`config.mk`:
```
export PLATFORM = ihp-sg13g2
export DESIGN_NAME = mem_access_unit
export DESIGN_NICKNAME = d
export VERILOG_FILES = /design/src/rtl/lsu_pkg.sv /design/src/rtl/load_extend.sv /design/src/rtl/mem_access_unit.sv
export SDC_FILE = /design/constraint.sdc
export NUM_CORES = 1
export LEC_CHECK = 0
export ABC_AREA = 1
export ABC_CLOCK_PERIOD_IN_PS = 1600
export BUFFER_PORTS_ARGS = -buffer_cell sg13g2_buf_2
export CAP_MARGIN = 20
export CORE_UTILIZATION = 50
export DETAILED_ROUTE_END_ITERATION = 8
export PLACE_DENSITY_LB_ADDON = 0.05
export SLEW_MARGIN = 20
export SYNTH_ARGS = -nofsm -noshare
export SYNTH_HDL_FRONTEND = slang
export SYNTH_SLANG_ARGS = --single-unit
```
`constraint.sdc`:
```
create_clock -name clk -period 1.6 [get_ports clk]
set_input_delay 0.08 -clock clk [delete_from_list [all_inputs] [get_ports clk]]
set_output_delay 0.08 -clock clk [all_outputs]
set_load 0.05 [all_outputs]
```
`src/rtl/lsu_pkg.sv`:
```
// rtl/lsu_pkg.sv - shared load/store constants, FSM states and lane helpers
package lsu_pkg;

  localparam logic [2:0] F3_B  = 3'b000;
  localparam logic [2:0] F3_H  = 3'b001;
  localparam logic [2:0] F3_W  = 3'b010;
  localparam logic [2:0] F3_BU = 3'b100;
  localparam logic [2:0] F3_HU = 3'b101;

  typedef enum logic [1:0] {
    IDLE = 2'd0,
    BUSY = 2'd1,
    DONE = 2'd2
  } lsu_state_t;

  function automatic logic [3:0] make_strobe(input logic [2:0] f3, input logic [1:0] off);
    case (f3)
      F3_B:    make_strobe = 4'b0001 << off;
      F3_H:    make_strobe = 4'b0011 << off;
      F3_W:    make_strobe = 4'b1111;
      default: make_strobe = 4'b0000;
    endcase
  endfunction

  // Narrow stores are replicated on every lane so the strobes alone pick the bytes.
  function automatic logic [31:0] lane_data(input logic [2:0] f3, input logic [31:0] d);
    case (f3)
      F3_B:    lane_data = {4{d[7:0]}};
      F3_H:    lane_data = {2{d[15:0]}};
      default: lane_data = d;
    endcase
  endfunction

endpackage

```
`src/rtl/load_extend.sv`:
```
// rtl/load_extend.sv - aligns the captured bus word and sign/zero-extends it
module load_extend
  import lsu_pkg::*;
(
  input  logic [31:0] word,
  input  logic [1:0]  offset,
  input  logic [2:0]  funct3,
  output logic [31:0] result
);

  logic [31:0] shifted;

  always_comb begin
    shifted = word >> {offset, 3'b000};
    case (funct3)
      F3_B:    result = {{24{shifted[7]}}, shifted[7:0]};
      F3_H:    result = {{16{shifted[15]}}, shifted[15:0]};
      F3_BU:   result = {24'd0, shifted[7:0]};
      F3_HU:   result = {16'd0, shifted[15:0]};
      default: result = shifted;
    endcase
  end

endmodule

```
`src/rtl/mem_access_unit.sv`:
```
// rtl/mem_access_unit.sv - single-transaction load/store unit on a req/ack bus
module mem_access_unit
  import lsu_pkg::*;
#(
  parameter int TIMEOUT = 16
) (
  input  logic        clk,
  input  logic        rst,
  input  logic        s_mem_read,
  input  logic        s_mem_write,
  input  logic [2:0]  funct3,
  input  logic [31:0] addr,
  input  logic [31:0] wdata,
  output logic        stall,
  output logic [31:0] load_data,
  output logic        misaligned,
  output logic        bus_err,
  output logic        bus_req,
  output logic        bus_we,
  output logic [31:0] bus_addr,
  output logic [3:0]  bus_wstrb,
  output logic [31:0] bus_wdata,
  input  logic [31:0] bus_rdata,
  input  logic        bus_ack
);

  localparam logic [7:0] CNT_LAST = 8'(TIMEOUT - 1);

  lsu_state_t  state;
  logic [7:0]  cnt;
  logic        err_q;
  logic [31:0] rdata_q;
  logic [1:0]  off_q;
  logic [2:0]  f3_q;

  logic        req;
  logic        f3_ok;
  logic        aligned;
  logic        accept;
  logic        reject;
  logic [31:0] ext_data;

  always_comb begin
    req = s_mem_read | s_mem_write;
    case (funct3)
      F3_B, F3_H, F3_W: f3_ok = 1'b1;
      F3_BU, F3_HU:     f3_ok = ~s_mem_write;
      default:          f3_ok = 1'b0;
    endcase
    case (funct3)
      F3_H, F3_HU: aligned = ~addr[0];
      F3_W:        aligned = (addr[1:0] == 2'b00);
      default:     aligned = 1'b1;
    endcase
    accept = (state == IDLE) && req && f3_ok && aligned;
    reject = (state == IDLE) && req && !(f3_ok && aligned);
  end

  assign stall      = accept || (state == BUSY);
  assign misaligned = reject;
  assign bus_err    = (state == DONE) && err_q;
  assign load_data  = ((state == DONE) && !bus_we) ? ext_data : 32'd0;

  load_extend u_load_extend (
    .word   (rdata_q),
    .offset (off_q),
    .funct3 (f3_q),
    .result (ext_data)
  );

  always_ff @(posedge clk) begin
    if (rst) begin
      state     <= IDLE;
      cnt       <= 8'd0;
      err_q     <= 1'b0;
      rdata_q   <= 32'd0;
      off_q     <= 2'd0;
      f3_q      <= 3'd0;
      bus_req   <= 1'b0;
      bus_we    <= 1'b0;
      bus_addr  <= 32'd0;
      bus_wstrb <= 4'd0;
      bus_wdata <= 32'd0;
    end else begin
      case (state)
        IDLE: begin
          if (accept) begin
            // Write wins when both strobes are raised together.
            bus_req   <= 1'b1;
            bus_we    <= s_mem_write;
            bus_addr  <= {addr[31:2], 2'b00};
            bus_wstrb <= s_mem_write ? make_strobe(funct3, addr[1:0]) : 4'd0;
            bus_wdata <= s_mem_write ? lane_data(funct3, wdata) : 32'd0;
            off_q     <= addr[1:0];
            f3_q      <= funct3;
            cnt       <= 8'd0;
            err_q     <= 1'b0;
            state     <= BUSY;
          end
        end
        BUSY: begin
          if (bus_ack) begin
            rdata_q <= bus_rdata;
            bus_req <= 1'b0;
            state   <= DONE;
          end else if (cnt == CNT_LAST) begin
            rdata_q <= 32'd0;
            err_q   <= 1'b1;
            bus_req <= 1'b0;
            state   <= DONE;
          end else begin
            cnt <= cnt + 8'd1;
          end
        end
        DONE: begin
          cnt   <= 8'd0;
          err_q <= 1'b0;
          state <= IDLE;
        end
        default: state <= IDLE;
      endcase
    end
  end

endmodule

```
# Word level (Yosys, flattened, before mapping)
# Index checks and enable logic that the tools add are counted.
[classes]
addsub = 1
n_eq_ne = 15
shifts = 3
muxes = 26
bitwise = 3
n_reduce_logical = 26
[ops]
columns = ["operator", "n"]
rows = [
  ["32-bit two-way mux", 4],
  ["32-bit one-hot mux with 4 select lines", 1],
  ["32-bit one-hot mux with 2 select lines", 1],
  ["32-bit by 5-bit >> shifter with 32-bit output", 1],
  ["8-bit two-way mux", 3],
  ["8-bit one-hot mux with 3 select lines", 1],
  ["3-bit equality test (second input constant)", 4],
  ["4-bit one-hot mux with 3 select lines", 1],
  ["8-bit by 1-bit adder with 8-bit output (second input constant)", 1],
  ["8-bit by 4-bit equality test with 1-bit output (second input constant)", 1],
  ["4-bit AND reduction", 2],
  ["1-bit logical AND", 7],
  ["3-bit by 1-bit equality test with 1-bit output (second input constant)", 2],
  ["3-bit zero test", 2],
  ["1-bit two-way mux", 6],
  ["2-bit two-way mux", 3],
  ["2-bit inequality test (second input constant)", 3],
  ["1-bit one-hot mux with 2 select lines", 3],
  ["2-bit AND reduction", 3],
  ["2-bit zero test", 2],
  ["4-bit two-way mux", 1],
  ["2-bit one-hot mux with 2 select lines", 1],
  ["2-bit nonzero test", 2],
  ["2-bit OR reduction", 2],
  ["other kinds (15)", 17],
]
[word_totals]
register_bits = 116

# Logic depth before layout (Yosys ltp)
# Gate-level depths: netlist of run 1.
[logic_depth]
word_depth = 7
mapped_depth = 13
ltp_nobuf = 11

# Hierarchy
# Synthesis of run 1 repeated with hierarchy kept, for this count alone.
[unflattened]
cells_unflattened = 811
area_unflattened_um2 = 11679.3
[by_module_without_submodules]
columns = ["mod", "instances", "cells_each", "area_per_inst_um2", "seq_area_each_um2"]
rows = [
  ["mem_access_unit", 1, 648, 10287.9, 5682.7],
  ["load_extend", 1, 163, 1391.4, 0.0],
]

# Worst setup path after synthesis of run 1
# OpenSTA, ideal clock, no wires.
[synth_timing]
path_type = "register to output"
startpoint = "register state[1]"
endpoint = "output stall"
t_arrival_ps = 1202
t_required_ps = 1520
setup_slack_ps = 318
path_stages_with_launch = 11
n_path_buf = 5
cell_sequence = "dfrbpq_1 -> buf_4 -> inv_2 -> nand2_1 -> a21oi_1 -> nand3_1 -> buf_2 -> buf_8 -> buf_8 -> buf_2 -> a21oi_1"
[synth_via]
elab_chain_len = 5
elab_cells_between_ends = 6
[synth_lines]
columns = ["element", "line_no", "rtl"]
rows = [
  ["start: declaration", "mem_access_unit.sv:29", "lsu_state_t state;"],
  ["start signal: assignment", "mem_access_unit.sv:73", "state <= IDLE;"],
  ["start signal: assignment", "mem_access_unit.sv:98", "state <= BUSY;"],
  ["start signal: assignment", "mem_access_unit.sv:105", "state <= DONE;"],
  ["2-bit zero test", "mem_access_unit.sv:55", "accept = (state == IDLE) && req && f3_ok && aligned;"],
  ["1-bit logical AND (3 in a row)", "mem_access_unit.sv:55", ""],
  ["1-bit logical OR (*)", "mem_access_unit.sv:59", "assign stall = accept || (state == BUSY);"],
  ["end: declaration", "mem_access_unit.sv:14", "output logic stall,"],
]
# Mark *: on every way between the ends. The rest lies on a longest branch, timed or not.

# Worst setup path in the final report of run 1
[layout_timing]
startpoint = "register off_q[0]"
endpoint = "output load_data[10]"
[layout_via]
elab_chain_len = 3
[layout_lines]
columns = ["element", "line_no", "rtl"]
rows = [
  ["start: declaration", "mem_access_unit.sv:33", "logic [1:0] off_q;"],
  ["start signal: assignment", "mem_access_unit.sv:94", "off_q <= addr[1:0];"],
  ["32-bit by 5-bit >> shifter with 32-bit output", "load_extend.sv:14", "shifted = word >> {offset, 3'b000};"],
  ["32-bit one-hot mux with 4 select lines", "load_extend.sv:15", "case (funct3)"],
  ["32-bit two-way mux", "mem_access_unit.sv:62", "assign load_data = ((state == DONE) && !bus_we) ? ext_data : 32'd0;"],
  ["end: declaration", "mem_access_unit.sv:15", "output logic [31:0] load_data,"],
]
# Every way passes these cells.

==> metrics.csv, run 1 <==
metric,value,unit
power.leakage,446,nW
final_cell_mix,"buf_2, nand2_1, tiehi",
die_x,187,µm
rows,39,
dp_hpwl,22.5,mm
finalNetCount,1392,
die_area,34800,µm²
finalInstanceArea,17600,µm²
pwr_density_cell,545,nW/µm²
cp_common_cell,o21ai_1,
vias_per_cell,5.39,
final_common_cell,buf_2,
drv_fanout,1,
dp.cells,1143,
crit_required,1.52,ns
crit_type,reg -> out,
wl_metal3,13.9,mm
drc,0,
drive_gt1_share,25.9,%
yosysUniqueCellTypes,29,
critPathArrivalTime,1.45,ns
area_growth,53.4,%
critPathBufInv,2,
fin_crit,1.53,ns
grt_max_degree,17,
metal4_length,1.18,mm
fin_skew,0.00607,ns
metal2Wirelength,17.2,mm
synth_comb_area_leader,simple AND/OR/NAND/NOR gates,
clockBufferDepth,3,
antenna_left,0,
drv_cap,0,
violations,max-fanout violations,
slew_viol_final,0,
critPathLaunchType,register,
grt_remaining_overflow,0,
clk_latency,0.37,ns
pin_count,209,
crit_path_cell_trace,"o21ai_1, o21ai_1, nand3b_1, buf_1, a21oi_1, buf_2",
hold_violations,0,
muxShareOfSynthArea,0,%
yosys.area_share.xor_xnor,0,%
io_buffers,206,
setup_violations,0,
hold_path_class,in -> reg,
worstMarginPinSlew,0.358,ns
end_kind,output pin,
vias,6999,
clkTransAtPathRegs,0.02,ns
cts.sinks,116,
cp_top_family,compound AO/OA/AOI/OAI gates,
fin_setup_tns,0,ns
slew_headroom,85.7,%
tritoncts,built,
syn_inst,795,
status,"finished, violations left",
numCtsBuffers,49,
grt_pass1_wl,47.7,mm
peakVddDrop,8.19,mV
synth_seq_cells,116,
routedWlPerCell,24.9,µm
post_dp_cell_area,14100,µm²
yosysWarningCount,1,
setup_ws,0.0699,ns
antenna_cells,0,
nWellTaps,0,
utilization,79.1,%
drt-total-wl,32.3,mm
path_max_fanout,8,
core_area,22300,µm²
gp_congestion,0.599,
firstDrtPassIters,5,
grt_pass1_vias,7093,
rsz0062_at_grt,true,
yosysSeqAreaShare,49.5,%
synthesis.area,11500,µm²
finalCritPeriodShare,95.6,%
synth-simple-area-share,20.7,%
fp.dieH,187,µm
synth-compound-area-share,19.7,%
cts-root-buf,buf_8,
cpMaxStageDelayCell,dfrbpq_2,
grtUsageTotal,12.0,%
final_cells,1298,
syn_avg_cell_area,14.5,µm²
htree_num_levels,5,
antenna_found_initial,0,
drt_iter0_markers,534,
initial_utilization,51.5,%
cpPeakStageDelay,0.24,ns
num-fill-cells,930,
place_ws,0.0837,ns
timing.fmax,0.654,GHz
-- cells by family after synthesis --
group	Yosys count
buffers and inverters	143
other	2
AOI/OAI and AO/OA	244
and+or+nand+nor	290
DFF	116
-- worst paths after layout --
kind / start / endpoint / slack (ns) / cells after the start
hold reg to reg: bus_addr[25] / bus_addr[25] / 0.28 / 2
setup reg to reg: state[1] / bus_wdata[28] / 0.14 / 10
hold / removal: funct3[1] / f3_q[1] / 0.01 / 3
setup / recovery: off_q[0] / load_data[10] / 0.07 / 6
-- layer usage --
| metal | vias to the layer above | GRT usage [%] | part of all wire, % |
|---|---|---|---|
| Metal1 | 3568 | - | - |
| Metal5 | - | 0 | 0.012 |
| Metal4 | 3 | 0.154 | 3.7 |
| Metal2 | 3218 | 30.4 | 53 |
| Metal3 | 210 | 18.8 | 43 |
-- state kept, by name (all words and copies together) (netlist names) --
| register | flops |
|---|---|
| f3_q | 3 |
| rdata_q | 32 |
| err_q | 1 |
| state | 2 |
| bus_addr | 30 |
| off_q | 2 |
| bus_wstrb | 4 |
| bus_we | 1 |
| bus_req | 1 |
| cnt | 8 |
| bus_wdata | 32 |
-- tightest hold or removal path, cell delays in order --
cell	delay [ns]
buf_2	0.08
o21ai_1	0.10
a21oi_1	0.05
-- cell usage after synthesis --
library cell | number | area, µm²
buf_4 | 7 | 102
nand3b_1 | 2 | 25.4
nor2_2 | 21 | 229
nand3_1 | 27 | 245
nand2_2 | 13 | 142
inv_1 | 80 | 435
nor3_2 | 1 | 16.3
dfrbpq_1 | 116 | 5680
tiehi | 1 | 7.26
a21oi_2 | 3 | 43.5
inv_4 | 1 | 10.9
nand4_1 | 4 | 43.5
a221oi_1 | 1 | 14.5
inv_2 | 6 | 43.5
a21oi_1 | 126 | 1140
buf_1 | 26 | 189
tielo | 1 | 7.26
buf_8 | 11 | 259
nand2_1 | 165 | 1200
nor3_1 | 3 | 27.2
nor2b_1 | 9 | 81.6
o21ai_1 | 96 | 871
and3_1 | 1 | 12.7
a22oi_1 | 18 | 195
and2_1 | 1 | 9.07
nor2_1 | 26 | 189
nand2b_1 | 16 | 145
buf_2 | 12 | 109
nor2b_2 | 1 | 12.7
-- report_power, final --
part	total (mW)	internal, mW	switching, mW
Combinational	1.21	0.454	0.758
Clock	4.17	2.98	1.19
Sequential	4.22	4.15	0.0680
-- timing repair --
action	4_1_cts	5_1_grt
setup buffers	2	3
pin swaps	2	3
gates resized for setup	10	61
endpoints found under the hold margin	90	0
endpoints found under the setup margin	27	47
hold buffers	89	0
-- final cells by class --
class	count	area [µm²]	area share [%]
timing repair buffer	382	4290	24.3
multi-input combinational	534	4730	26.8
clock inverter	12	65.3	0.371
tie	118	856	4.86
clock buffer	49	1500	8.54
inverter	87	494	2.80
sequential	116	5680	32.3
-- through the flow --
step	power [mW]	hold slack [ns]
floorplan	4.93	0.179
global placement	5.23	0.251
detailed placement	5.24	0.251
CTS	9.55	0.000915
global route	9.90	0.00840
finish	9.61	0.0131
Note: power is estimated with default switching activity, not from simulation.
==> run 2, diff against run 1 <==
--- a/config.mk
+++ b/config.mk
@@ -15,4 +15,5 @@
 export SLEW_MARGIN = 20
 export SYNTH_ARGS = -nofsm -noshare
 export SYNTH_HDL_FRONTEND = slang
+export SYNTH_HIERARCHICAL = 1
 export SYNTH_SLANG_ARGS = --single-unit
==> run 2 against run 1 <==
  * The run still ends with max-fanout violations unresolved
  * Combinational power rose by 6%
  * Non-clock buffer count rose by 7
  * Sequential power barely moved
  * Die area rose by 1.4%
  * Clock-buffer cell count did not move
  * Global-route usage fell by 0.34 points
  * Fmax rose by 0.27%
  * Clock power fell by 1%
  * Sequential cell count did not move
  * Total power rose by 0.22%
  * Synthesized cell count rose by 2.0%
  * Critical path type unchanged
  * Highest routed layer is now Metal4
==> metrics.csv, run 2 <==
metric,value,unit,change
power.leakage,481,nW,+7.7%
drv_fanout,1,,unchanged
vias,6945,,-0.77%
die_area,35300,µm²,+1.4%
vias_per_cell,5.28,,-2.1%
rsz0062_at_grt,true,,
fin_crit,1.53,ns,-0.00409 ns
grtUsageTotal,11.7,%,-0.34 points
clockBufferDepth,3,,unchanged
worstMarginPinSlew,0.344,ns,-0.0140 ns
wl_metal3,13.6,mm,-2.2%
utilization,76.7,%,-2.3 points
drt_iter0_markers,452,,-15%
peakVddDrop,13.6,mV,+66%
fin_skew,0.00479,ns,-0.00128 ns
grt_max_degree,17,,unchanged
hold_slack,0.0157,ns,+0.00259 ns
drt-total-wl,31.3,mm,-3.0%
r2r_cells,9,,-1
drc,0,,unchanged
yosysWarningCount,4,,+3
crit_required,1.52,ns,about the same
synthFlopType,dfrbpq_1,,
grt_remaining_overflow,0,,unchanged
yosysTopAreaCell,dfrbpq_1,,
path_max_fanout,7,,-1
crit_type,reg -> out,,
critPathArrivalTime,1.45,ns,about the same
critPathLaunch,off_q[0],,
swShare,20.4,%,-0.59 points
syn_avg_cell_area,14.4,µm²,-0.33%
area_growth,51.1,%,
antenna_cells,0,,unchanged
initial_utilization,50.8,%,-0.77 points
finalNetCount,1410,,+1.3%
place_ws,0.214,ns,+0.130 ns
syn_inst,811,,+2.0%
post_dp_cell_area,14400,µm²,+1.8%
die_x,188,µm,+0.68%
fin_setup_tns,0,ns,unchanged
end_kind,output pin,,
r2r-end,bus_addr[9],,
drv_cap,0,,unchanged
critPathCapture,load_data[6],,
synth_area_leaders,"dfrbpq_1, nand2_1, a21oi_1, o21ai_1, a22oi_1",,
critPathLaunchType,register,,
pwr-share-comb,13.3,%,+0.7 points
io_buffers,206,,unchanged
htree_num_levels,5,,unchanged
clkTransAtPathRegs,0.02,ns,about the same
grt_pass1_vias,7033,,-0.85%
violations,max-fanout violations,,
antenna_found_initial,0,,unchanged
clk_latency,0.37,ns,about the same
yosysUniqueCellTypes,28,,-3.4%
tritoncts,built,,
rr_startpoint,state[1],,
pwr_density_cell,545,nW/µm²,about the same
synth_seq_cells,116,,unchanged
pwr-share-clk,42.9,%,-0.6 points
rows,40,,+2.6%
slew_viol_final,0,,unchanged
gp_congestion,0.602,,+0.50%
timing.fmax,0.655,GHz,+0.27%
pin_count,209,,unchanged
core_area,23000,µm²,+3.2%
p_sw,1.97,mW,-2.6%
p_total,9.63,mW,+0.22%
cts.sinks,116,,unchanged
dp_hpwl,22.8,mm,+1.5%
routedWlPerCell,23.8,µm,-4.4%
sequentialPowerShare,43.9,%,about the same
numCtsBuffers,49,,unchanged
r2r_slack,0.24,ns,+0.10 ns
yosys-top-cells-count,"nand2_1, dfrbpq_1, a21oi_1",,
grt_pass1_wl,47.9,mm,+0.29%
top_regs,"bus_wdata: 32 flops, rdata_q: 32 flops, bus_addr: 30 flops",,
antenna_left,0,,unchanged
cts-root-buf,buf_8,,
hold_violations,0,,unchanged
finalInstanceArea,17700,µm²,+0.16%
metal2Wirelength,16.4,mm,-4.7%
firstDrtPassIters,5,,unchanged
hold_path_class,in -> reg,,
synthesis.area,11700,µm²,+1.7%
drive_gt1_share,24.5,%,-1.3 points
yosysSeqAreaShare,48.7,%,-0.81 points
intPower,7.66,mW,+0.96%
yosysMostFrequentCell,nand2_1,,
final_cell_mix,"buf_2, nand2_1, tiehi",,
nWellTaps,0,,unchanged
final_common_cell,buf_2,,
final_cells,1316,,+1.4%
metal4_length,1.31,mm,+11%
setup_ws,0.0740,ns,+0.00409 ns
status,"finished, violations left",,
fp.dieH,188,µm,+0.68%
setup_violations,0,,unchanged
finalCritPeriodShare,95.4,%,-0.26 points
dp.cells,1166,,+2.0%
slew_headroom,86.3,%,+0.56 points
synth_top_area_share,48.7,%,-0.81 points
[run 2: cell types whose count changed in the layout (fill, tap and decap cells not counted), moves of 5 or more]
cell / change
nand3_1: +14
o21ai_1: -33
a22oi_1: +30
buf_1: +12
inv_1: -7
nand2_1: -25
nor2b_2: +11
buf_4: +7
buf_8: -8
a21oi_2: -18
dlygate4sd3_1: -5
nor2b_1: +22
nor2_1: +27
[run 2: worst min-delay path by stage]
stage	start	end	slack, ns	depth (start not counted)
after floorplan	wdata[0]	bus_wdata[0]	0.20	2
after global placement	bus_addr[25]	bus_addr[25]	0.27	2
after detailed placement	bus_rdata[31]	rdata_q[31]	0.28	3
after CTS	wdata[17]	bus_wdata[17]	0.0002	4
after global routing	wdata[9]	bus_wdata[9]	0.01	5
final	wdata[17]	bus_wdata[17]	0.02	4
[run 2: repair_timing]
item,CTS,global route
endpoints found under the hold margin,84,1
cloned,0,0
pin swaps,1,3
hold buffers,83,1
setup buffers,1,4
setup endpoints to repair,31,33
gates resized for setup,11,45
[run 2: critical path, cell delays in order, from the launching register on]
cell,delay [ns]
dfrbpq_2,0.22
buf_4,0.13
buf_1,0.14
nand2_1,0.07
o21ai_1,0.08
inv_1,0.06
a22oi_1,0.07
nor2b_1,0.16
buf_4,0.16
[run 2: metal layers]
metal / global-route usage [%] / vias to the layer above / part of all wire [%]
Metal1: - / 3640 / -
Metal2: 29.5 / 3109 / 52
Metal3: 18.4 / 196 / 43
Metal4: 0.189 / 0 / 4.2
Metal5: 0 / - / 0
[run 2: power groups by stage]
stage / registers [mW] / clock network (mW) / logic [mW]
5_1_grt: 4.23 / 4.33 / 1.38
4_1_cts: 4.22 / 4.16 / 1.23
2_1_floorplan: 4.42 / 0 / 0.604
3_3_place_gp: 4.24 / 0 / 1.08
3_5_place_dp: 4.25 / 0 / 1.09
6_report: 4.22 / 4.13 / 1.28
[run 2: cell families after synthesis]
group | share of synthesized area (%)
AND/OR/NAND/NOR | 23.6
AO/OA/AOI/OAI | 17.8
buffers and inverters | 9.80
flip-flops | 48.7
other | 0.124
[run 2: area by class of cell]
class                      count  area [µm²]
tie                          118         856
clock inverter                12        65.3
inverter                      79         445
fill                        1007        5360
multi-input combinational    553        4880
timing repair buffer         389        4220
clock buffer                  49        1500
sequential                   116        5690
==> run 3, diff against run 2 <==
--- a/config.mk
+++ b/config.mk
@@ -5,10 +5,10 @@
 export SDC_FILE = /design/constraint.sdc
 export NUM_CORES = 1
 export LEC_CHECK = 0
-export ABC_AREA = 1
 export ABC_CLOCK_PERIOD_IN_PS = 1600
 export BUFFER_PORTS_ARGS = -buffer_cell sg13g2_buf_2
 export CAP_MARGIN = 20
+export CORE_MARGIN = 18
 export CORE_UTILIZATION = 50
 export DETAILED_ROUTE_END_ITERATION = 8
 export PLACE_DENSITY_LB_ADDON = 0.05
==> run 3 against run 2 <==
  * The flow still finishes with violations (max-fanout violations)
  * Core utilization down 1.7 points
  * Critical endpoint is now load_data[16]
  * First-iteration DRC count down 21%
  * Global-route usage down 0.91 points
  * Clock power up 1%
  * Routed wire length down 6.4%
==> metrics.csv, run 3 <==
metric,value,unit,change
cp_common_cell,buf_2,,
fin_skew,0.0114,ns,+0.00662 ns
r2r_cells,6,,-3
io_buffers,206,,unchanged
vias_per_cell,5.19,,-1.6%
die_area,35800,µm²,+1.3%
yosysUniqueCellTypes,36,,+29%
syn_avg_cell_area,15.6,µm²,+8.6%
final_cell_mix,"buf_2, nand2_1, a21oi_1",,
clockBufferDepth,3,,unchanged
routedWlPerCell,23.5,µm,-1.2%
end_kind,output pin,,
cts-root-buf,buf_8,,
worst-path-stages,7,,-1
grt_max_degree,17,,unchanged
crit_type,reg -> out,,
vias,6472,,-6.8%
gp_congestion,0.587,,-2.5%
r2r_slack,0.23,ns,about the same
critPathLaunch,off_q[1],,
slew_headroom,89.2,%,+3.0 points
grt_remaining_overflow,0,,unchanged
cp_top_family,simple AND/OR/NAND/NOR gates,,
antenna_found_initial,0,,unchanged
rows,40,,unchanged
synth_top_area_share,48.5,%,-0.16 points
yosysMostFrequentCell,nand2_1,,
drc,0,,unchanged
r2r-end,cnt[5],,
peakVddDrop,27.7,mV,+100%
num-fill-cells,1034,,+2.7%
path_max_fanout,7,,unchanged
intPower,7.45,mW,-2.7%
crit_path_cell_trace,"mux2_2, nand3_1, and3_1, buf_2, nand2_1, and2_1, buf_2",,
swShare,19.1,%,-1.3 points
critPathLaunchType,register,,
grt_pass1_wl,44.3,mm,-7.4%
dp_hpwl,21.9,mm,-3.8%
numCtsBuffers,49,,unchanged
metal4_length,756,µm,-42%
firstDrtPassIters,4,,-1
tritoncts,built,,
fp.dieH,189,µm,+0.67%
hold_path_class,in -> reg,,
drv_cap,0,,unchanged
htree_num_levels,5,,unchanged
grtUsageTotal,10.8,%,-0.91 points
critPathArrivalTime,1.42,ns,-0.03 ns
cts.sinks,116,,unchanged
cpMaxStageDelayCell,dfrbpq_2,,
timing.fmax,0.666,GHz,+1.7%
initial_utilization,50.8,%,about the same
pin_count,209,,unchanged
yosys-top-cells-count,"nand2_1, a21oi_1, dfrbpq_1",,
sequentialPowerShare,44.8,%,+0.9 points
drive_gt1_share,23.4,%,-1.1 points
wl_metal3,12.4,mm,-8.9%
rsz0062_at_grt,false,,
syn_inst,749,,-7.6%
fin_crit,1.50,ns,-0.0253 ns
finalCritPeriodShare,93.8,%,-1.6 points
pwr_density_cell,532,nW/µm²,-2.5%
final_common_cell,buf_2,,
fin_setup_tns,0,ns,unchanged
antenna_left,0,,unchanged
critPathBufInv,2,,-2
yosysWarningCount,4,,unchanged
final_cells,1246,,-5.3%
core_area,23100,µm²,+0.32%
hold_violations,0,,unchanged
critPathCapture,load_data[16],,
antenna_cells,0,,unchanged
dp.cells,1103,,-5.4%
drt_iter0_markers,355,,-21%
nWellTaps,0,,unchanged
status,"finished, violations left",,
rr_startpoint,cnt[1],,
clkTransAtPathRegs,0.03,ns,about the same
cpPeakStageDelay,0.22,ns,about the same
drt-total-wl,29.3,mm,-6.4%
finalNetCount,1340,,-5.0%
crit_required,1.52,ns,about the same
holdPathStages,4,,unchanged
slew_viol_final,0,,unchanged
violations,max-fanout violations,,
top_regs,"bus_wdata: 32 flops, rdata_q: 32 flops, bus_addr: 30 flops",,
yosysSeqAreaShare,48.5,%,-0.16 points
pwr-share-clk,45.3,%,+2.4 points
grt_pass1_vias,6537,,-7.1%
worstMarginPinSlew,0.270,ns,-0.0747 ns
p_sw,1.76,mW,-10%
pwr-share-comb,9.9,%,-3.4 points
power.leakage,499,nW,+3.7%
synthFlopType,dfrbpq_1,,
synth_seq_cells,116,,unchanged
yosysTopAreaCell,dfrbpq_1,,
synth_area_leaders,"dfrbpq_1, a21oi_1, nand2_1, mux2_1, buf_8",,
metal2Wirelength,16.2,mm,-1.5%
setup_violations,0,,unchanged
drv_fanout,1,,unchanged
clk_latency,0.37,ns,about the same
synthesis.area,11700,µm²,+0.33%
die_x,189,µm,+0.67%
area_growth,47.8,%,
[run 3: cell count changes after synthesis, sizes merged, moves of 4 or more]
cell / before / now
or2: 0 / 4
o21ai: 63 / 22
a21oi: 107 / 125
nor3: 5 / 10
inv: 79 / 37
mux2: 0 / 36
a22oi: 48 / 33
and2: 3 / 35
nand2b: 17 / 10
nor2b: 43 / 24
nor2: 71 / 23
[run 3: worst min path at each step]
stage,start,endpoint,slack (ns)
floorplan,addr[10],bus_addr[10],0.19
global placement,addr[6],bus_addr[6],0.25
detailed placement,addr[19],bus_addr[19],0.26
CTS,wdata[29],bus_wdata[29],0.003
global route,wdata[16],bus_wdata[16],0.005
finish,wdata[17],bus_wdata[17],0.02
[run 3: routing by layer]
metal	up-vias	global-route usage (%)	share of wire (%)
Metal5	-	0	0
Metal4	0	0.200	2.6
Metal3	112	16.2	42
Metal2	2873	28.2	55
Metal1	3487	-	-
[run 3: tightest hold or removal path: stages]
cell and delay [ns]:
buf_2 0.06, mux2_1 0.11, nand3_1 0.05, a21oi_1 0.06
[run 3: repair_timing]
action,CTS,global route
resized for setup,9,15
setup buffers,0,1
setup endpoints to repair,30,32
hold buffers,80,1
endpoints found under the hold margin,82,1
[run 3: layout make-up]
type	instances	area [µm²]	area share [%]
multi-input cells	530	5010	28.9
tie cells	118	856	4.94
clock buffers	49	1500	8.68
clock inverters	12	65.3	0.377
flip-flops and latches	116	5690	32.8
repair buffers	384	4000	23.1
inverters	37	201	1.16
[run 3: cell families (layout without fill, tap and decap cells)]
family	after synthesis	count (layout)	share of synthesized area (%)
xor+xnor	1	1	0.124
buf+inv	101	482	8.78
flops	116	116	48.5
other cells	2	118	0.124
simple gates	309	309	21.9
compound gates	184	184	15.0
mux	36	36	5.61
[run 3: power by group through the flow]
stage          Clock [mW]  Sequential [mW]  Combinational, mW
6_report             4.17             4.13              0.914
5_1_grt              4.36             4.13              0.990
4_1_cts              4.18             4.12              0.899
3_5_place_dp            0             4.15              0.772
3_3_place_gp            0             4.15              0.764
2_1_floorplan           0             4.26              0.430
[run 3: per-stage QoR]
step / total power [mW] / hold slack [ns] / worst slack, ns / area, µm² / util [%]
after floorplan: 4.69 / 0.186 / 0.398 / 12600 / -
after global placement: 4.92 / 0.251 / 0.260 / 14300 / 62.1
after detailed placement: 4.93 / 0.255 / 0.235 / 14400 / 62.2
after CTS: 9.20 / 0.00308 / -0.00418 / 17200 / 74.7
after global routing: 9.49 / 0.00537 / 0.00722 / 17300 / 75.0
final: 9.21 / 0.0167 / 0.0993 / 17300 / 75.0
